--- src/rtl/seg_status_decoder.sv ---
// Seven-segment status decoder. Debounces a synchronized segment pattern,
// classifies it as AC/CO/RE and hands it to a consumer through a valid/ready flag.
module seg_status_decoder #(
    parameter int STABLE_CYCLES = 4,
    parameter int CNT_W         = 8
) (
    input  logic             i_clk,
    input  logic             i_rst_n,
    input  logic [6:0]       i_seg,
    input  logic             i_out_ready,
    output logic             o_out_valid,
    output logic             o_status_ac,
    output logic             o_status_co,
    output logic             o_status_re,
    output logic             o_pat_err,
    output logic             o_overflow,
    output logic [CNT_W-1:0] o_cnt_ac,
    output logic [CNT_W-1:0] o_cnt_co,
    output logic [CNT_W-1:0] o_cnt_re
);

    localparam logic [1:0] S_IDLE   = 2'd0;
    localparam logic [1:0] S_FILTER = 2'd1;
    localparam logic [1:0] S_LOCKED = 2'd2;

    localparam logic [6:0] PAT_AC    = 7'h77;
    localparam logic [6:0] PAT_CO    = 7'h39;
    localparam logic [6:0] PAT_RE    = 7'h33;
    localparam logic [6:0] PAT_BLANK = 7'h00;

    localparam logic [3:0]       STABLE_LIM = 4'(STABLE_CYCLES);
    localparam logic [CNT_W-1:0] CNT_ONE    = CNT_W'(1);
    localparam logic [CNT_W-1:0] CNT_MAX    = {CNT_W{1'b1}};

    logic [6:0]       r_sync1;
    logic [6:0]       r_seg_s;
    logic [6:0]       r_seg_prev;
    logic [1:0]       r_state;
    logic [3:0]       r_stc;
    logic [6:0]       r_lock_pat;
    logic             r_valid;
    logic [2:0]       r_status;
    logic             r_pat_err;
    logic             r_overflow;
    logic [CNT_W-1:0] r_cnt_ac;
    logic [CNT_W-1:0] r_cnt_co;
    logic [CNT_W-1:0] r_cnt_re;

    logic [1:0] w_state_nxt;
    logic [3:0] w_stc_nxt;
    logic [3:0] w_stc_inc;
    logic [6:0] w_lock_nxt;
    logic       w_event;
    logic [2:0] w_event_cls;
    logic       w_err;

    assign w_stc_inc = r_stc + 4'd1;

    // The pattern is classified in the same cycle the stable count completes,
    // so the event reaches the output register one edge later.
    always_comb begin
        w_state_nxt = r_state;
        w_stc_nxt   = r_stc;
        w_lock_nxt  = r_lock_pat;
        w_event     = 1'b0;
        w_event_cls = 3'b000;
        w_err       = 1'b0;
        case (r_state)
            S_IDLE: begin
                if (r_seg_s != PAT_BLANK) begin
                    w_state_nxt = S_FILTER;
                    w_stc_nxt   = 4'd1;
                end
            end
            S_FILTER: begin
                if (r_seg_s != r_seg_prev) begin
                    w_stc_nxt = 4'd1;
                end else if (w_stc_inc == STABLE_LIM) begin
                    w_stc_nxt  = w_stc_inc;
                    w_lock_nxt = r_seg_s;
                    case (r_seg_s)
                        PAT_AC: begin
                            w_state_nxt = S_LOCKED;
                            w_event     = 1'b1;
                            w_event_cls = 3'b100;
                        end
                        PAT_CO: begin
                            w_state_nxt = S_LOCKED;
                            w_event     = 1'b1;
                            w_event_cls = 3'b010;
                        end
                        PAT_RE: begin
                            w_state_nxt = S_LOCKED;
                            w_event     = 1'b1;
                            w_event_cls = 3'b001;
                        end
                        PAT_BLANK: begin
                            w_state_nxt = S_IDLE;
                        end
                        default: begin
                            w_state_nxt = S_LOCKED;
                            w_err       = 1'b1;
                        end
                    endcase
                end else begin
                    w_stc_nxt = w_stc_inc;
                end
            end
            S_LOCKED: begin
                if (r_seg_s != r_lock_pat) begin
                    w_state_nxt = S_FILTER;
                    w_stc_nxt   = 4'd1;
                end
            end
            default: begin
                w_state_nxt = S_IDLE;
                w_stc_nxt   = 4'd0;
            end
        endcase
    end

    always_ff @(posedge i_clk or negedge i_rst_n) begin
        if (!i_rst_n) begin
            r_sync1    <= 7'h00;
            r_seg_s    <= 7'h00;
            r_seg_prev <= 7'h00;
            r_state    <= S_IDLE;
            r_stc      <= 4'd0;
            r_lock_pat <= 7'h00;
            r_pat_err  <= 1'b0;
        end else begin
            r_sync1    <= i_seg;
            r_seg_s    <= r_sync1;
            r_seg_prev <= r_seg_s;
            r_state    <= w_state_nxt;
            r_stc      <= w_stc_nxt;
            r_lock_pat <= w_lock_nxt;
            r_pat_err  <= w_err;
        end
    end

    // A new event is only dropped when the previous one is still unacknowledged;
    // counters record every event regardless.
    always_ff @(posedge i_clk or negedge i_rst_n) begin
        if (!i_rst_n) begin
            r_valid    <= 1'b0;
            r_status   <= 3'b000;
            r_overflow <= 1'b0;
            r_cnt_ac   <= '0;
            r_cnt_co   <= '0;
            r_cnt_re   <= '0;
        end else begin
            if (w_event) begin
                if (r_valid && !i_out_ready) begin
                    r_overflow <= 1'b1;
                end else begin
                    r_valid  <= 1'b1;
                    r_status <= w_event_cls;
                end
            end else if (r_valid && i_out_ready) begin
                r_valid  <= 1'b0;
                r_status <= 3'b000;
            end
            if (w_event_cls[2] && (r_cnt_ac != CNT_MAX)) r_cnt_ac <= r_cnt_ac + CNT_ONE;
            if (w_event_cls[1] && (r_cnt_co != CNT_MAX)) r_cnt_co <= r_cnt_co + CNT_ONE;
            if (w_event_cls[0] && (r_cnt_re != CNT_MAX)) r_cnt_re <= r_cnt_re + CNT_ONE;
        end
    end

    assign o_out_valid = r_valid;
    assign o_status_ac = r_status[2];
    assign o_status_co = r_status[1];
    assign o_status_re = r_status[0];
    assign o_pat_err   = r_pat_err;
    assign o_overflow  = r_overflow;
    assign o_cnt_ac    = r_cnt_ac;
    assign o_cnt_co    = r_cnt_co;
    assign o_cnt_re    = r_cnt_re;

endmodule

--- config.mk ---
export PLATFORM = ihp-sg13g2
export DESIGN_NAME = seg_status_decoder
export DESIGN_NICKNAME = d
export VERILOG_FILES = /design/src/rtl/seg_status_decoder.sv
export SDC_FILE = /design/constraint.sdc
export NUM_CORES = 1
export LEC_CHECK = 0
export ABC_AREA = 1
export BUFFER_PORTS_ARGS = -buffer_cell sg13g2_buf_2
export CAP_MARGIN = 20
export CELL_PAD_IN_SITES_DETAIL_PLACEMENT = 1
export CELL_PAD_IN_SITES_GLOBAL_PLACEMENT = 2
export CORE_UTILIZATION = 40
export DETAILED_ROUTE_END_ITERATION = 8
export HOLD_SLACK_MARGIN = 0.12
export PLACE_DENSITY = 0.79
export SLEW_MARGIN = 20
export SYNTH_ARGS = -nofsm -noshare
export SYNTH_HDL_FRONTEND = slang
export SYNTH_SLANG_ARGS = --single-unit
export TNS_END_PERCENT = 10
--- constraint.sdc ---
create_clock -name i_clk -period 3.3 [get_ports i_clk]
set_clock_uncertainty 0.15 [all_clocks]
set_input_delay 0.495 -clock i_clk [delete_from_list [all_inputs] [get_ports i_clk]]
set_output_delay 0.495 -clock i_clk [all_outputs]
set_load 0.03 [all_outputs]
--- ihp-sg13g2_excerpts/config.mk ---
# Excerpt of ihp-sg13g2/config.mk
# A value set with ?= is a default, which the design's own settings replace.
export DONT_USE_CELLS += \
sg13g2_lgcp_1 \
sg13g2_sighold \
sg13g2_slgcp_1 \
sg13g2_dfrbp_2
export MIN_ROUTING_LAYER    ?= Metal2
export MAX_ROUTING_LAYER    ?= Metal5
--- ihp-sg13g2_excerpts/tech.lef ---
# Excerpt of ihp-sg13g2/lef/sg13g2_tech.lef
LAYER Metal2
  TYPE ROUTING ;
  DIRECTION VERTICAL ;
  PITCH 0.48 ;
  WIDTH 0.20 ;
END Metal2
LAYER Metal3
  TYPE ROUTING ;
  DIRECTION HORIZONTAL ;
  PITCH 0.42 ;
  WIDTH 0.20 ;
END Metal3
LAYER Metal4
  TYPE ROUTING ;
  DIRECTION VERTICAL ;
  PITCH 0.48 ;
  WIDTH 0.20 ;
END Metal4
LAYER Metal5
  TYPE ROUTING ;
  DIRECTION HORIZONTAL ;
  PITCH 0.42 ;
  WIDTH 0.20 ;
END Metal5
# Excerpt of ihp-sg13g2/lef/sg13g2_stdcell.lef
SITE CoreSite
  CLASS CORE ;
  SIZE 0.48 BY 3.78 ;
END CoreSite
--- ihp-sg13g2_excerpts/setRC.tcl ---
# Excerpt of ihp-sg13g2/setRC.tcl
# Resistance in kohm and capacitance in pF, per um of wire. Final timing uses extracted values instead.
set_layer_rc -layer Metal2 -resistance 2.53519E-03 -capacitance 1.69121E-04
set_layer_rc -layer Metal3 -resistance 1.54329E-03 -capacitance 1.82832E-04
set_layer_rc -layer Metal4 -resistance 6.31424E-04 -capacitance 1.66454E-04
set_layer_rc -layer Metal5 -resistance 6.84051E-04 -capacitance 8.57431E-05
set_wire_rc -signal -resistance 2.07259E-03 -capacitance 1.73072E-04
set_wire_rc -clock -resistance 2.48603E-03 -capacitance 1.44812E-04
--- ihp-sg13g2_excerpts/cells.lib ---
/* An excerpt, not the whole library; the values are those that the flow read. It holds, for a
   selection of cell families, the type with the most total area after synthesis of the first run.
   Some cells of the worst setup path after synthesis of the first run are included. Some of that
   path's arcs have their delay table, in full. Everything else is left out. */
/* ihp-sg13g2/lib/sg13g2_stdcell_typ_1p20V_25C.lib */
library (sg13g2_stdcell_typ_1p20V_25C) {
  delay_model : table_lookup;
  capacitive_load_unit (1,pf);
  leakage_power_unit : "1pW";
  time_unit : "1ns";
  voltage_unit : "1V";
  nom_temperature : 25;
  nom_voltage : 1.2;
  operating_conditions (sg13g2_stdcell_typ_1p20V_25C) {
    process : 1;
    temperature : 25;
    voltage : 1.2;
  }
  lu_table_template (TIMING_DELAY_7x7ds1) {
    variable_1 : input_net_transition;
    variable_2 : total_output_net_capacitance;
  }
  cell (sg13g2_dfrbpq_1) {
    area : 48.9888;
    cell_leakage_power : 510.516;
    pin (Q) {
      direction : "output";
      function : "IQ";
      max_capacitance : 0.3;
      timing () {
        related_pin : "CLK";
        timing_sense : non_unate;
        timing_type : rising_edge;
        cell_rise (TIMING_DELAY_7x7ds1) {
          index_1 ("0.0186, 0.0966, 0.174, 0.3294, 0.6408, 1.263, 2.5074");
          index_2 ("0.001, 0.0234, 0.039, 0.0648, 0.108, 0.18, 0.3");
          values ( \
            "0.156312, 0.221556, 0.264872, 0.336742, 0.456284, 0.655461, 0.98727", \
            "0.193883, 0.259702, 0.303134, 0.374646, 0.494267, 0.693571, 1.02603", \
            "0.219552, 0.28525, 0.328671, 0.400172, 0.519756, 0.718981, 1.05283", \
            "0.258003, 0.323679, 0.367198, 0.438686, 0.558207, 0.75734, 1.0894", \
            "0.313349, 0.378983, 0.422406, 0.494019, 0.613563, 0.812697, 1.14462", \
            "0.389671, 0.455303, 0.498808, 0.570266, 0.689911, 0.889149, 1.22102", \
            "0.492522, 0.55849, 0.601935, 0.673454, 0.793027, 0.992345, 1.32417" \
          );
        }
      }
    }
    pin (CLK) {
      direction : "input";
      capacitance : 0.00276968;
      rise_capacitance : 0.00296935;
      fall_capacitance : 0.00253673;
    }
    pin (D) {
      direction : "input";
      capacitance : 0.00141962;
      rise_capacitance : 0.00140953;
      fall_capacitance : 0.00142972;
    }
    pin (RESET_B) {
      direction : "input";
      capacitance : 0.00508666;
      rise_capacitance : 0.00509659;
      fall_capacitance : 0.00507838;
    }
    ff (IQ,IQN) {
      clear : "RESET_B'";
      clocked_on : "CLK";
      next_state : "D";
    }
  }
  cell (sg13g2_nand2_1) {
    area : 7.2576;
    cell_leakage_power : 81.2456;
    pin (Y) {
      direction : "output";
      function : "!(A*B)";
      max_capacitance : 0.3;
    }
    pin (A) {
      direction : "input";
      capacitance : 0.00288593;
      rise_capacitance : 0.00292764;
      fall_capacitance : 0.00284422;
    }
    pin (B) {
      direction : "input";
      capacitance : 0.00297812;
      rise_capacitance : 0.00309603;
      fall_capacitance : 0.0028602;
    }
  }
  cell (sg13g2_nand2_2) {
    area : 10.8864;
    pin (Y) {
      direction : "output";
      function : "!(A*B)";
      max_capacitance : 0.6;
      timing () {
        related_pin : "B";
        timing_sense : negative_unate;
        timing_type : combinational;
        cell_rise (TIMING_DELAY_7x7ds1) {
          index_1 ("0.0186, 0.0966, 0.174, 0.3294, 0.6408, 1.263, 2.5074");
          index_2 ("0.001, 0.0468, 0.078, 0.1296, 0.216, 0.36, 0.6");
          values ( \
            "0.0246127, 0.0903247, 0.133784, 0.205462, 0.325464, 0.525477, 0.858124", \
            "0.0487727, 0.133504, 0.17829, 0.250165, 0.370137, 0.570481, 0.902809", \
            "0.0611994, 0.168046, 0.21761, 0.292105, 0.412426, 0.612261, 0.945095", \
            "0.0776601, 0.22231, 0.28416, 0.370306, 0.49817, 0.700453, 1.03333", \
            "0.0970966, 0.301209, 0.384331, 0.496352, 0.649772, 0.871069, 1.21215", \
            "0.117837, 0.402762, 0.52099, 0.672913, 0.87744, 1.15228, 1.53852", \
            "0.135257, 0.528177, 0.697817, 0.918504, 1.20165, 1.57283, 2.06489" \
          );
        }
      }
    }
    pin (A) {
      direction : "input";
      capacitance : 0.00559162;
      rise_capacitance : 0.00568422;
      fall_capacitance : 0.00549903;
    }
    pin (B) {
      direction : "input";
      capacitance : 0.00571313;
      rise_capacitance : 0.00595231;
      fall_capacitance : 0.00547395;
    }
  }
  cell (sg13g2_nor2b_2) {
    area : 12.7008;
    pin (Y) {
      direction : "output";
      function : "!(A+!B_N)";
      max_capacitance : 0.6;
      timing () {
        related_pin : "A";
        timing_sense : negative_unate;
        timing_type : combinational;
        cell_rise (TIMING_DELAY_7x7ds1) {
          index_1 ("0.0186, 0.0966, 0.174, 0.3294, 0.6408, 1.263, 2.5074");
          index_2 ("0.001, 0.0468, 0.078, 0.1296, 0.216, 0.36, 0.6");
          values ( \
            "0.0307219, 0.166918, 0.257092, 0.405377, 0.653767, 1.06762, 1.75655", \
            "0.0513053, 0.202243, 0.292557, 0.441398, 0.690123, 1.10406, 1.79484", \
            "0.0617032, 0.235822, 0.327424, 0.476224, 0.724669, 1.13937, 1.82792", \
            "0.0761514, 0.293664, 0.394833, 0.548381, 0.797729, 1.21153, 1.90119", \
            "0.0947806, 0.380969, 0.505954, 0.681406, 0.944173, 1.36145, 2.05083", \
            "0.118572, 0.500238, 0.662401, 0.883606, 1.19224, 1.64553, 2.34493", \
            "0.148311, 0.654464, 0.874507, 1.16672, 1.56439, 2.11179, 2.89584" \
          );
        }
      }
    }
    pin (A) {
      direction : "input";
      capacitance : 0.00567165;
      rise_capacitance : 0.00582798;
      fall_capacitance : 0.00551533;
    }
    pin (B_N) {
      direction : "input";
      capacitance : 0.00268047;
      rise_capacitance : 0.00272502;
      fall_capacitance : 0.00263592;
    }
  }
  cell (sg13g2_xnor2_1) {
    area : 14.5152;
    cell_leakage_power : 194.767;
    pin (Y) {
      direction : "output";
      function : "!(A^B)";
      max_capacitance : 0.3;
    }
    pin (A) {
      direction : "input";
      capacitance : 0.00562179;
      rise_capacitance : 0.00565498;
      fall_capacitance : 0.0055886;
    }
    pin (B) {
      direction : "input";
      capacitance : 0.00508831;
      rise_capacitance : 0.00510961;
      fall_capacitance : 0.00506701;
    }
  }
}
## Cells and area after synthesis of the first run, for the excerpt's cell types

Cells by type:

| cell type | count | area of all instances (um^2) |
|---|---|---|
| dfrbpq_1 | 64 | 3135.3 |
| nand2_1 | 71 | 515.3 |
| xnor2_1 | 19 | 275.8 |
| nand2_2 | 10 | 108.9 |
| nor2b_2 | 7 | 88.9 |
| types not in the excerpt (18) | 118 | 1124.9 |
| all cells | 289 | 5249.1 |

## Worst setup path after synthesis of the first run, arc by arc

Ideal clock, no wire load.

- Kind: flip-flop to flip-flop
- Clock arrival at the launching flip-flop: 0.0000 ns

Arc by arc:

| cell type | timing arc | edges | input transition (ns) | output load (pF) | arc delay (ns) |
|---|---|---|---|---|---|
| dfrbpq_1 | CLK -> Q | rise -> rise | 0.0000 | 0.0444 | 0.2708 |
| nand2_1 | A -> Y | rise -> fall | 0.1872 | 0.0079 | 0.1101 |
| nor2b_1 | A -> Y | fall -> rise | 0.0847 | 0.0081 | 0.1004 |
| nand2_1 | A -> Y | rise -> fall | 0.0952 | 0.0079 | 0.0872 |
| nor2b_1 | A -> Y | fall -> rise | 0.0746 | 0.0081 | 0.0969 |
| nand2_1 | A -> Y | rise -> fall | 0.0937 | 0.0084 | 0.0892 |
| nor2b_2 | A -> Y | fall -> rise | 0.0772 | 0.0108 | 0.0777 |
| nand2_2 | A -> Y | rise -> fall | 0.0716 | 0.0255 | 0.1032 |
| nand2_2 | B -> Y | fall -> rise | 0.1000 | 0.0110 | 0.0680 |
| xnor2_1 | B -> Y | rise -> rise | 0.0503 | 0.0014 | 0.0824 |

- Arrival: 1.0860 ns
- Required time: 3.0211 ns
- Setup slack: 1.9352 ns

==> results of run 1 <==
## cell families (layout without fill, tap and decap cells)
| group | count (synthesis) | after routing |
|---|---|---|
| AO/OA/AOI/OAI | 21 | 21 |
| XOR/XNOR | 31 | 31 |
| buffers and inverters | 18 | 97 |
| flip-flops | 64 | 64 |
| multiplexers | 2 | 2 |
| AND/OR/NAND/NOR | 153 | 153 |
## cell type report
cell class | count | share of cell area [%]
multi-input cells | 207 | 31.9
clock buffers | 17 | 6.23
inverters | 17 | 1.56
repair buffers | 63 | 10.4
flip-flops and latches | 64 | 49.9
## worst paths after layout
check / from / to / slack [ns]
max: r_seg_s[1] / o_cnt_ac[3] / 1.78
min: r_seg_s[6] / r_seg_prev[6] / 0.13
max reg2reg: r_seg_s[1] / o_cnt_ac[3] / 1.78
min reg2reg: r_seg_s[6] / r_seg_prev[6] / 0.13
max in group asynchronous: i_rst_n / r_status[2] / 1.99
min in group asynchronous: i_rst_n / r_sync1[4] / 0.26
## power groups by stage
| stage | logic, mW | clock network (mW) | registers, mW |
|---|---|---|---|
| CTS | 0.0401 | 0.582 | 1.06 |
| floorplan | 0.0126 | 0 | 1.06 |
| global placement | 0.0293 | 0 | 1.06 |
| detailed placement | 0.0301 | 0 | 1.07 |
| global route | 0.0442 | 0.621 | 1.06 |
| finish | 0.0397 | 0.574 | 1.06 |
## cells in the final DEF, fill, tap and decap left out, types with 12 or more instances in the layout
cell type      Yosys  layout
nand2_1           71      71
dfrbpq_1          64      64
buf_2              0      39
nand3_1           26      26
xnor2_1           19      19
inv_1             16      16
buf_8              0      16
dlygate4sd3_1      0      14
xor2_1            12      12
## Yosys cell counts (all sizes together)
| cell type | number | area share, % |
|---|---|---|
| a21o | 3 | 0.73 |
| dfrbpq | 64 | 60 |
| nor2 | 17 | 2.9 |
| nor3 | 5 | 0.86 |
| nand3b | 3 | 0.73 |
| nor4 | 1 | 0.21 |
| nor2b | 13 | 2.7 |
| a21oi | 8 | 1.4 |
| nand4 | 2 | 0.41 |
| nand2 | 81 | 12 |
| nand3 | 26 | 4.5 |
| inv | 17 | 1.9 |
| xor2 | 12 | 3.3 |
| o21ai | 10 | 1.7 |
| buf | 1 | 0.14 |
| mux2 | 2 | 0.76 |
| and2 | 1 | 0.17 |
| nand2b | 4 | 0.69 |
| xnor2 | 19 | 5.3 |
## worst max-delay path, stage by stage, from the launching register on
cell and delay, ns:
dfrbpq_1 0.26, xnor2_1 0.13, nand2_1 0.07, nor2_2 0.07
nand3_1 0.11, nor2b_2 0.16, inv_4 0.06, nor2_2 0.14
nand2_2 0.13, nand2_1 0.06, nand2_1 0.05
## flip-flops by register name, indices dropped and copies added, names as in the netlist
name / count
r_stc: 4
r_status: 3
o_cnt_ac: 8
r_sync1: 7
r_lock_pat: 7
o_cnt_co: 8
o_out_valid: 1
r_seg_s: 7
o_overflow: 1
o_pat_err: 1
o_cnt_re: 8
r_seg_prev: 7
r_state: 2
## through the flow
step	utilization, %	worst slack, ns	hold WS [ns]	instance area (sq um)	power, mW
3_3_place_gp	45.3	1.68	0.0343	5670	1.09
2_1_floorplan	-	1.94	0.0336	5250	1.08
5_1_grt	50.2	1.53	0.140	6290	1.72
4_1_cts	50.2	1.72	0.135	6290	1.68
6_report	50.2	1.78	0.135	6290	1.67
3_5_place_dp	45.3	1.64	0.0359	5670	1.10
## metal layers
layer | global-route usage [%] | part of all wire, % | vias to the layer above | wire length (microns)
Metal5 | 0 | 0 | - | 0
Metal1 | - | - | 1146 | -
Metal4 | 0 | 0.82 | 0 | 75
Metal3 | 9.18 | 43 | 15 | 3910
Metal2 | 15.8 | 56 | 967 | 5160
==> out/metrics.csv, run 1 <==
stage,metric,value,unit
status,status,finished with violations,
status,failing checks,max-fanout violations,
die,Tap Count,0,
grt,initial antenna violation count,0,
yosys,complex-gate fraction of the synthesized area,3.84,%
worst_hold_path,Hold Path Cell Cnt,0,
layout,final cell count without fillers,368,
grt,GRT Total Usage,6.07,%
die,Horiz. Die Dim,150,microns
timing,final-report setup violation count,0,
routing,DR pass1 iterations,4,
die,initial core utilization,41.9,%
routing,via count,2128,
clock_network,clock tree buffer depth,2,
power_and_ir_drop,sequential share of power,63.2,%
routing,Post-Route WL,9150,microns
timing,Rel. slew slack,89.9,%
worst_hold_path,type of the tightest min-delay check,register to register,
grt,first-pass GRT wire length,15000,microns
job,max-cap viol count,0,
die,total I/O pin count,40,
critical_path,crit end category,register,
layout,layout cell share with drive strength beyond 1,22.8,%
timing,pins over their fanout limit,1,
yosys,post-synthesis register bit count,64,
critical_path,CP startpoint kind,register,
yosys,xor/xnor cell area share of the yosys netlist,8.57,%
power_and_ir_drop,Max IR drop VDD,5.88,mV
die,die footprint,22400,sq um
timing,maximum achievable frequency,659,MHz
routing,post-route ant nets,0,
die,Die Height,150,microns
clock_network,CTS sink count,64,
grt,gr ovfl total,0,
clock_network,hold_buf cts,14,
timing,RSZ-0062 raised after global routing,false,
yosys,post-synthesis mux area share,0.760,%
die,CORE AREA,12500,sq um
layout,# fillers,823,
routing,Starting DRT DRC Count,121,
power_and_ir_drop,Sw Ratio,14.1,%
placed_design,RePlAce Congestion,0.492,
timing,setup TNS,0,ns
layout,antenna cells,0,
yosys,synth unique cells,23,
layout,"Net count, final",380,
critical_path,Crit Path Max Fanout,6,
yosys,Syn. warnings,1,
grt,vias in the first global route,2354,
clock_network,post-CTS sizing,0,
die,# rows,29,
layout,multi-input logic area,2010,sq um
timing,Final period util,46.0,%
yosys,net count after synthesis,299,
clock_network,Clock transition at path regs,0.03,ns
timing,"Min Clock Period, post-route",1.52,ns
placed_design,PortBufs,39,
routing,DRC violations left,0,
critical_path,Critical Path RT,3.36,ns
routing,WL/cell,24.9,microns
grt,largest net degree at the start of global routing,17,
yosys,sequential area share after synthesis,59.7,%
clock_network,Post-CTS Setup Inserts,0,
clock_network,CTS tree,built,
clock_network,CTS root buf,buf_4,
clock_network,Clock Latency Late Sink,0.33,ns
critical_path,Crit Path Category,register to register,
timing,final hold viol count,0,
power_and_ir_drop,power per cell area,265,nW/um^2
yosys,cell count after synthesis,289,
clock_network,H-tree level count,4,
placed_design,DPL Wire Length,6660,microns
layout,Seq. cell area,3140,sq um
layout,synthesis-to-layout area growth,19.8,%
power_and_ir_drop,Clock power frac,34.4,%
placed_design,Post-Place Cells,337,
timing,Worst Tran Pin Value,0.253,ns
critical_path,Worst Path Arrival,1.58,ns
clock_network,total CTS buffers,17,
yosys,largest family of logic cells by synthesized area,simple AND/OR/NAND/NOR gates,
critical_path,reg2reg path depth,10,
routing,drt via density,5.78,
yosys,Post-Syn Area,5250,sq um
power_and_ir_drop,Comb pwr share,2.4,%
timing,Slew Limit Fails,0,
power_and_ir_drop,Leak Pwr,394,nW
power_and_ir_drop,Psw,0.235,mW
yosys,post-synthesis simple-gate area fraction,25.1,%
yosys,"Avg Cell Area, Syn",18.2,sq um
power_and_ir_drop,Pint,1.43,mW
No activity file was read; power rests on OpenSTA's default activity.
==> inputs of run 2 (changes only) <==
- CORE_UTILIZATION: 40 -> 39
- PLACE_DENSITY: 0.79 -> 0.77
- clock period: 3.3 -> 1.4 ns (I/O delays scaled with it)
==> run 2 against run 1 <==
Net effect:
- the flow still finishes with violations (max-fanout violations)
- first-iteration DRC count down 7.4%
- sequential power up 130%
- largest power group unchanged
- largest cell class unchanged
- die area rose by 2.0%
- worst hold slack worse by 0.00091 ns
- worst setup slack got worse by 1.8 ns
- total power rose by 140%
- sequential share of layout area fell by 3.8 points
- via count is 7.3% higher
- cell area up 8.7%
==> out/metrics.csv, run 2 (synthesized netlist as in run 1, its figures left out) <==
stage,metric,value,unit
status,status,finished with violations,
status,failing checks,max-fanout violations,
die,# rows,30,
timing,final hold viol count,0,
grt,largest net degree at the start of global routing,17,
power_and_ir_drop,power per cell area,582,nW/um^2
die,Tap Count,0,
critical_path,Worst Path Arrival,1.46,ns
critical_path,Crit Path Max Fanout,4,
critical_path,CP startpoint kind,register,
grt,first-pass GRT wire length,15600,microns
die,total I/O pin count,40,
layout,layout cell share with drive strength beyond 1,26.6,%
routing,drt via density,5.42,
routing,Post-Route WL,9950,microns
grt,GRT Total Usage,6.26,%
critical_path,Crit Path Category,register to register,
layout,multi-input logic area,2070,sq um
layout,most frequent cells in the layout,"nand2_1 (66), dfrbpq_1 (57), buf_1 (51), buf_2 (44), nand3_1 (26)",
timing,final-report setup violation count,0,
placed_design,pre-CTS setup slack,-0.0728,ns
grt,vias in the first global route,2502,
placed_design,DPL Wire Length,7240,microns
routing,WL/cell,23.6,microns
timing,RSZ-0062 raised after global routing,true,
clock_network,clock tree buffer depth,2,
layout,"Net count, final",433,
power_and_ir_drop,Max IR drop VDD,11.3,mV
routing,post-route ant nets,0,
power_and_ir_drop,Leak Pwr,397,nW
clock_network,CTS root buf,buf_4,
routing,DR pass1 iterations,4,
clock_network,H-tree level count,4,
routing,Starting DRT DRC Count,112,
layout,final cell count without fillers,421,
layout,Seq. cell area,3150,sq um
placed_design,Post-Place Cells,372,
grt,initial antenna violation count,0,
critical_path,crit end category,register,
routing,DRC violations left,0,
timing,"Min Clock Period, post-route",1.40,ns
die,CORE AREA,13100,sq um
layout,"commonest non-fill, non-tap cell in the layout",nand2_1,
clock_network,Clock Latency Late Sink,0.33,ns
timing,Worst Tran Pin Value,0.247,ns
die,Horiz. Die Dim,151,microns
clock_network,CTS tree,built,
die,die footprint,22800,sq um
routing,via count,2283,
layout,synthesis-to-layout area growth,30.2,%
timing,pins over their fanout limit,1,
clock_network,CTS sink count,64,
critical_path,Critical Path RT,1.46,ns
job,max-cap viol count,0,
timing,final worst slack,0.00477,ns
clock_network,Clock transition at path regs,0.03,ns
die,initial core utilization,40.0,%
timing,maximum achievable frequency,717,MHz
layout,antenna cells,0,
worst_hold_path,type of the tightest min-delay check,register to register,
clock_network,total CTS buffers,17,
timing,Rel. slew slack,90.1,%
timing,Slew Limit Fails,0,
placed_design,RePlAce Congestion,0.473,
timing,Final period util,99.7,%
grt,gr ovfl total,0,
die,Die Height,151,microns
layout,# fillers,864,
placed_design,PortBufs,39,
==> run 2: worst max-delay path, stage by stage (launching register included) <==
cell and delay (ns):
dfrbpq_2 0.21, xnor2_1 0.10, nand2_1 0.09, nor2b_2 0.08
nand3_1 0.13, nor2b_2 0.13, buf_1 0.12, buf_1 0.10
mux2_2 0.18
==> run 2: area by class of cell <==
| cell class | count | area share [%] |
|---|---|---|
| Clock buffer | 17 | 5.74 |
| Inverter | 17 | 1.43 |
| Timing Repair Buffer | 116 | 16.5 |
| Multi-Input combinational cell | 207 | 30.3 |
| Sequential cell | 64 | 46.1 |
==> run 2: per-layer routing <==
layer / GRT usage (%) / vias up / wire length [microns]
Metal3: 9.52 / 19 / 4180
Metal4: 0 / 0 / 132
Metal1: - / 1253 / -
Metal5: 0 / - / 0
Metal2: 16.3 / 1011 / 5640
==> run 2: metrics by stage <==
step / util [%] / power, mW / instance area [sq um] / hold slack, ns / TNS [ns]
6_report: 52.1 / 3.98 / 6830 / 0.134 / 0
3_3_place_gp: 45.3 / 2.59 / 5940 / 0.0350 / -0.240
5_1_grt: 52.1 / 4.11 / 6830 / 0.158 / -2.08
2_1_floorplan: - / 2.54 / 5250 / 0.0336 / 0
3_5_place_dp: 45.3 / 2.60 / 5940 / 0.0348 / -0.578
4_1_cts: 50.9 / 3.99 / 6670 / 0.134 / -0.00862
==> run 2: final timing paths <==
check | startpoint | to | slack [ns] | depth (start not counted)
min in group asynchronous | i_rst_n | o_cnt_re[3] | 0.32 | 2
max reg2reg | r_seg_s[5] | r_lock_pat[4] | 0.005 | 8
max | r_seg_s[5] | r_lock_pat[4] | 0.005 | 8
max in group asynchronous | i_rst_n | o_cnt_re[6] | 0.38 | 4
min | r_stc[1] | r_stc[1] | 0.13 | 2
min reg2reg | r_stc[1] | r_stc[1] | 0.13 | 2
==> run 2: timing repair <==
item,in CTS,in global routing
endpoints found under the setup margin,21,41
hold buffers,18,0
pin swaps,2,11
hold endpoints to repair,29,0
gates resized for setup,3,20
setup buffers,3,11
cloned,0,0
==> run 2: power breakdown <==
part	switching (mW)	internal, mW	total [mW]
clock	0.504	0.859	1.36
sequential	0.0116	2.48	2.49
combinational	0.0594	0.0661	0.126
total	0.575	3.40	3.98
==> inputs of run 3 (changes only) <==
- CORE_MARGIN: unset -> 25
- MAX_ROUTING_LAYER: unset -> Metal4
==> run 3 against run 2 <==
Net effect:
- the flow still finishes with violations (max-fanout violations)
- register-to-register slack better by 0.03 ns
- total power down 0.32%
- sequential power about the same
- worst hold slack better by 0.0040 ns
- final cell count down 1.4%
- first-iteration DRC count down 1.8%
- clock power about the same
- clock-buffer cell count unchanged
- utilization about the same
- combinational power about the same
- highest routed layer unchanged
- non-clock buffer count down 6
==> out/metrics.csv, run 3 (synthesized netlist as in run 1, its figures left out) <==
stage,metric,value,unit
power_and_ir_drop,Leak Pwr,399,nW
grt,gr ovfl total,0,
placed_design,DPL Wire Length,7320,microns
worst_hold_path,HP Start,o_overflow,
grt,largest net degree at the start of global routing,17,
timing,Worst Tran Pin Value,0.250,ns
power_and_ir_drop,Clock power frac,34.2,%
timing,pins over their fanout limit,1,
critical_path,Crit Path Max Fanout,4,
clock_network,clock tree buffer depth,2,
power_and_ir_drop,power per cell area,582,nW/um^2
layout,synthesis-to-layout area growth,29.7,%
critical_path,crit end category,register,
critical_path,Crit Path Category,register to register,
timing,Slew Limit Fails,0,
die,Die Height,166,microns
die,total I/O pin count,40,
timing,maximum achievable frequency,733,MHz
timing,RSZ-0062 raised after global routing,true,
layout,final instance area,6810,sq um
placed_design,RePlAce Congestion,0.606,
clock_network,total CTS buffers,17,
timing,Rel. slew slack,90.0,%
power_and_ir_drop,sequential share of power,62.7,%
die,initial core utilization,40.2,%
worst_hold_path,type of the tightest min-delay check,register to register,
grt,initial antenna violation count,0,
routing,drt via density,5.40,
die,die footprint,27600,sq um
power_and_ir_drop,Psw,0.564,mW
power_and_ir_drop,total power,3.96,mW
critical_path,critical path launch point,r_seg_s[6],
power_and_ir_drop,Comb pwr share,3.1,%
timing,"Min Clock Period, post-route",1.36,ns
clock_network,CTS root buf,buf_4,
power_and_ir_drop,Sw Ratio,14.2,%
placed_design,PortBufs,39,
layout,layout cell share with drive strength beyond 1,27.5,%
layout,"commonest non-fill, non-tap cell in the layout",nand2_1,
critical_path,CP startpoint kind,register,
timing,final-report setup violation count,0,
routing,Starting DRT DRC Count,110,
die,# rows,30,
clock_network,CTS sink count,64,
job,max-cap viol count,0,
die,CORE AREA,13100,sq um
clock_network,Clock Latency Late Sink,0.33,ns
critical_path,Worst Path Arrival,1.43,ns
grt,first-pass GRT wire length,15700,microns
die,Tap Count,0,
routing,Post-Route WL,9630,microns
critical_path,crit path cell chain,"xnor2_1, nand2_2, nor2_2, nand3_1, nor2b_2, inv_4, nor2_2, buf_8, nand3_1, nand2_1",
layout,most frequent cells in the layout,"nand2_1 (63), dfrbpq_1 (60), buf_2 (47), buf_1 (40), nand3_1 (26)",
status,status,finished with violations,
routing,DRC violations left,0,
clock_network,Clock transition at path regs,0.03,ns
status,failing checks,max-fanout violations,
timing,Final period util,97.4,%
routing,post-route ant nets,0,
critical_path,FF-to-FF Start,r_seg_s[6],
critical_path,max incr delay on CP,0.19,ns
power_and_ir_drop,Max IR drop VDD,8.22,mV
critical_path,"slowest stage cell, crit path",dfrbpq_1,
timing,final hold viol count,0,
layout,antenna cells,0,
layout,"Net count, final",427,
grt,vias in the first global route,2481,
routing,WL/cell,23.2,microns
clock_network,H-tree level count,4,
critical_path,Critical Path RT,1.46,ns
die,Horiz. Die Dim,166,microns
placed_design,area post-placement,5930,sq um
routing,DR pass1 iterations,4,
routing,via count,2241,
power_and_ir_drop,Pint,3.40,mW
grt,GRT Total Usage,6.93,%
clock_network,CTS tree,built,
## run 3: changes by cell type in the layout (fill, tap and decap cells not counted), moves of 2 or more
| cell | change |
|---|---|
| nand2_2 | +3 |
| dfrbpq_2 | -3 |
| buf_2 | +3 |
| nor3_2 | -2 |
| nand2_1 | -3 |
| dfrbpq_1 | +3 |
| nor3_1 | +2 |
| buf_1 | -11 |
## run 3: stage by stage
stage / instances / hold slack, ns / worst slack, ns / setup TNS, ns / utilization (%)
after global placement: 367 / 0.0338 / -0.0245 / -0.123 / 45.4
final: 415 / 0.138 / 0.0360 / 0 / 52.1
after detailed placement: 367 / 0.0348 / -0.0360 / -0.185 / 45.4
after CTS: 405 / 0.143 / 0.00571 / 0 / 51.0
after floorplan: 289 / 0.0336 / 0.0351 / 0 / -
after global routing: 415 / 0.158 / -0.0661 / -0.788 / 52.1
## run 3: worst paths after layout
path,to,slack [ns],cells after the start
worst max-delay path,o_cnt_ac[5],0.04,10
worst min-delay path,o_overflow,0.14,2
worst max register to register,o_cnt_ac[5],0.04,10
worst min register to register,o_overflow,0.14,2
max in group asynchronous,o_cnt_ac[5],0.35,4
min in group asynchronous,o_cnt_re[1],0.34,2
## run 3: power by group through the flow
stage / Sequential, mW / Combinational [mW] / Clock, mW
finish: 2.48 / 0.124 / 1.36
global route: 2.48 / 0.137 / 1.47
CTS: 2.48 / 0.124 / 1.39
detailed placement: 2.50 / 0.0913 / 0
global placement: 2.50 / 0.0905 / 0
floorplan: 2.51 / 0.0296 / 0
## run 3: worst max-delay path, delay by kind of cell, from the launching register on
kind / cells / cell delay [ns]
flops: 1 / 0.19
xor+xnor: 1 / 0.11
simple gates: 7 / 0.65
buf+inv: 2 / 0.16
## run 3: cell type report
cell class / count / area (sq um)
flip-flops and latches: 64 / 3140
multi-input cells: 207 / 2060
clock buffers: 17 / 392
inverters: 17 / 98.0
repair buffers: 110 / 1110
fillers: 862 / 6250
## run 3: what timing repair did
action,in CTS,in global routing
endpoints found under the setup margin,10,38
setup buffers,2,10
hold endpoints to repair,34,0
pin swaps,1,15
gates resized for setup,2,21
hold buffers,19,0
## run 3: metal layers
metal / GRT usage, % / routed length, microns / vias up
Metal5: - / 0 / -
Metal4: 0 / 108 / 0
Metal3: 7.88 / 4170 / 12
Metal2: 12.7 / 5350 / 987
Metal1: - / - / 1242
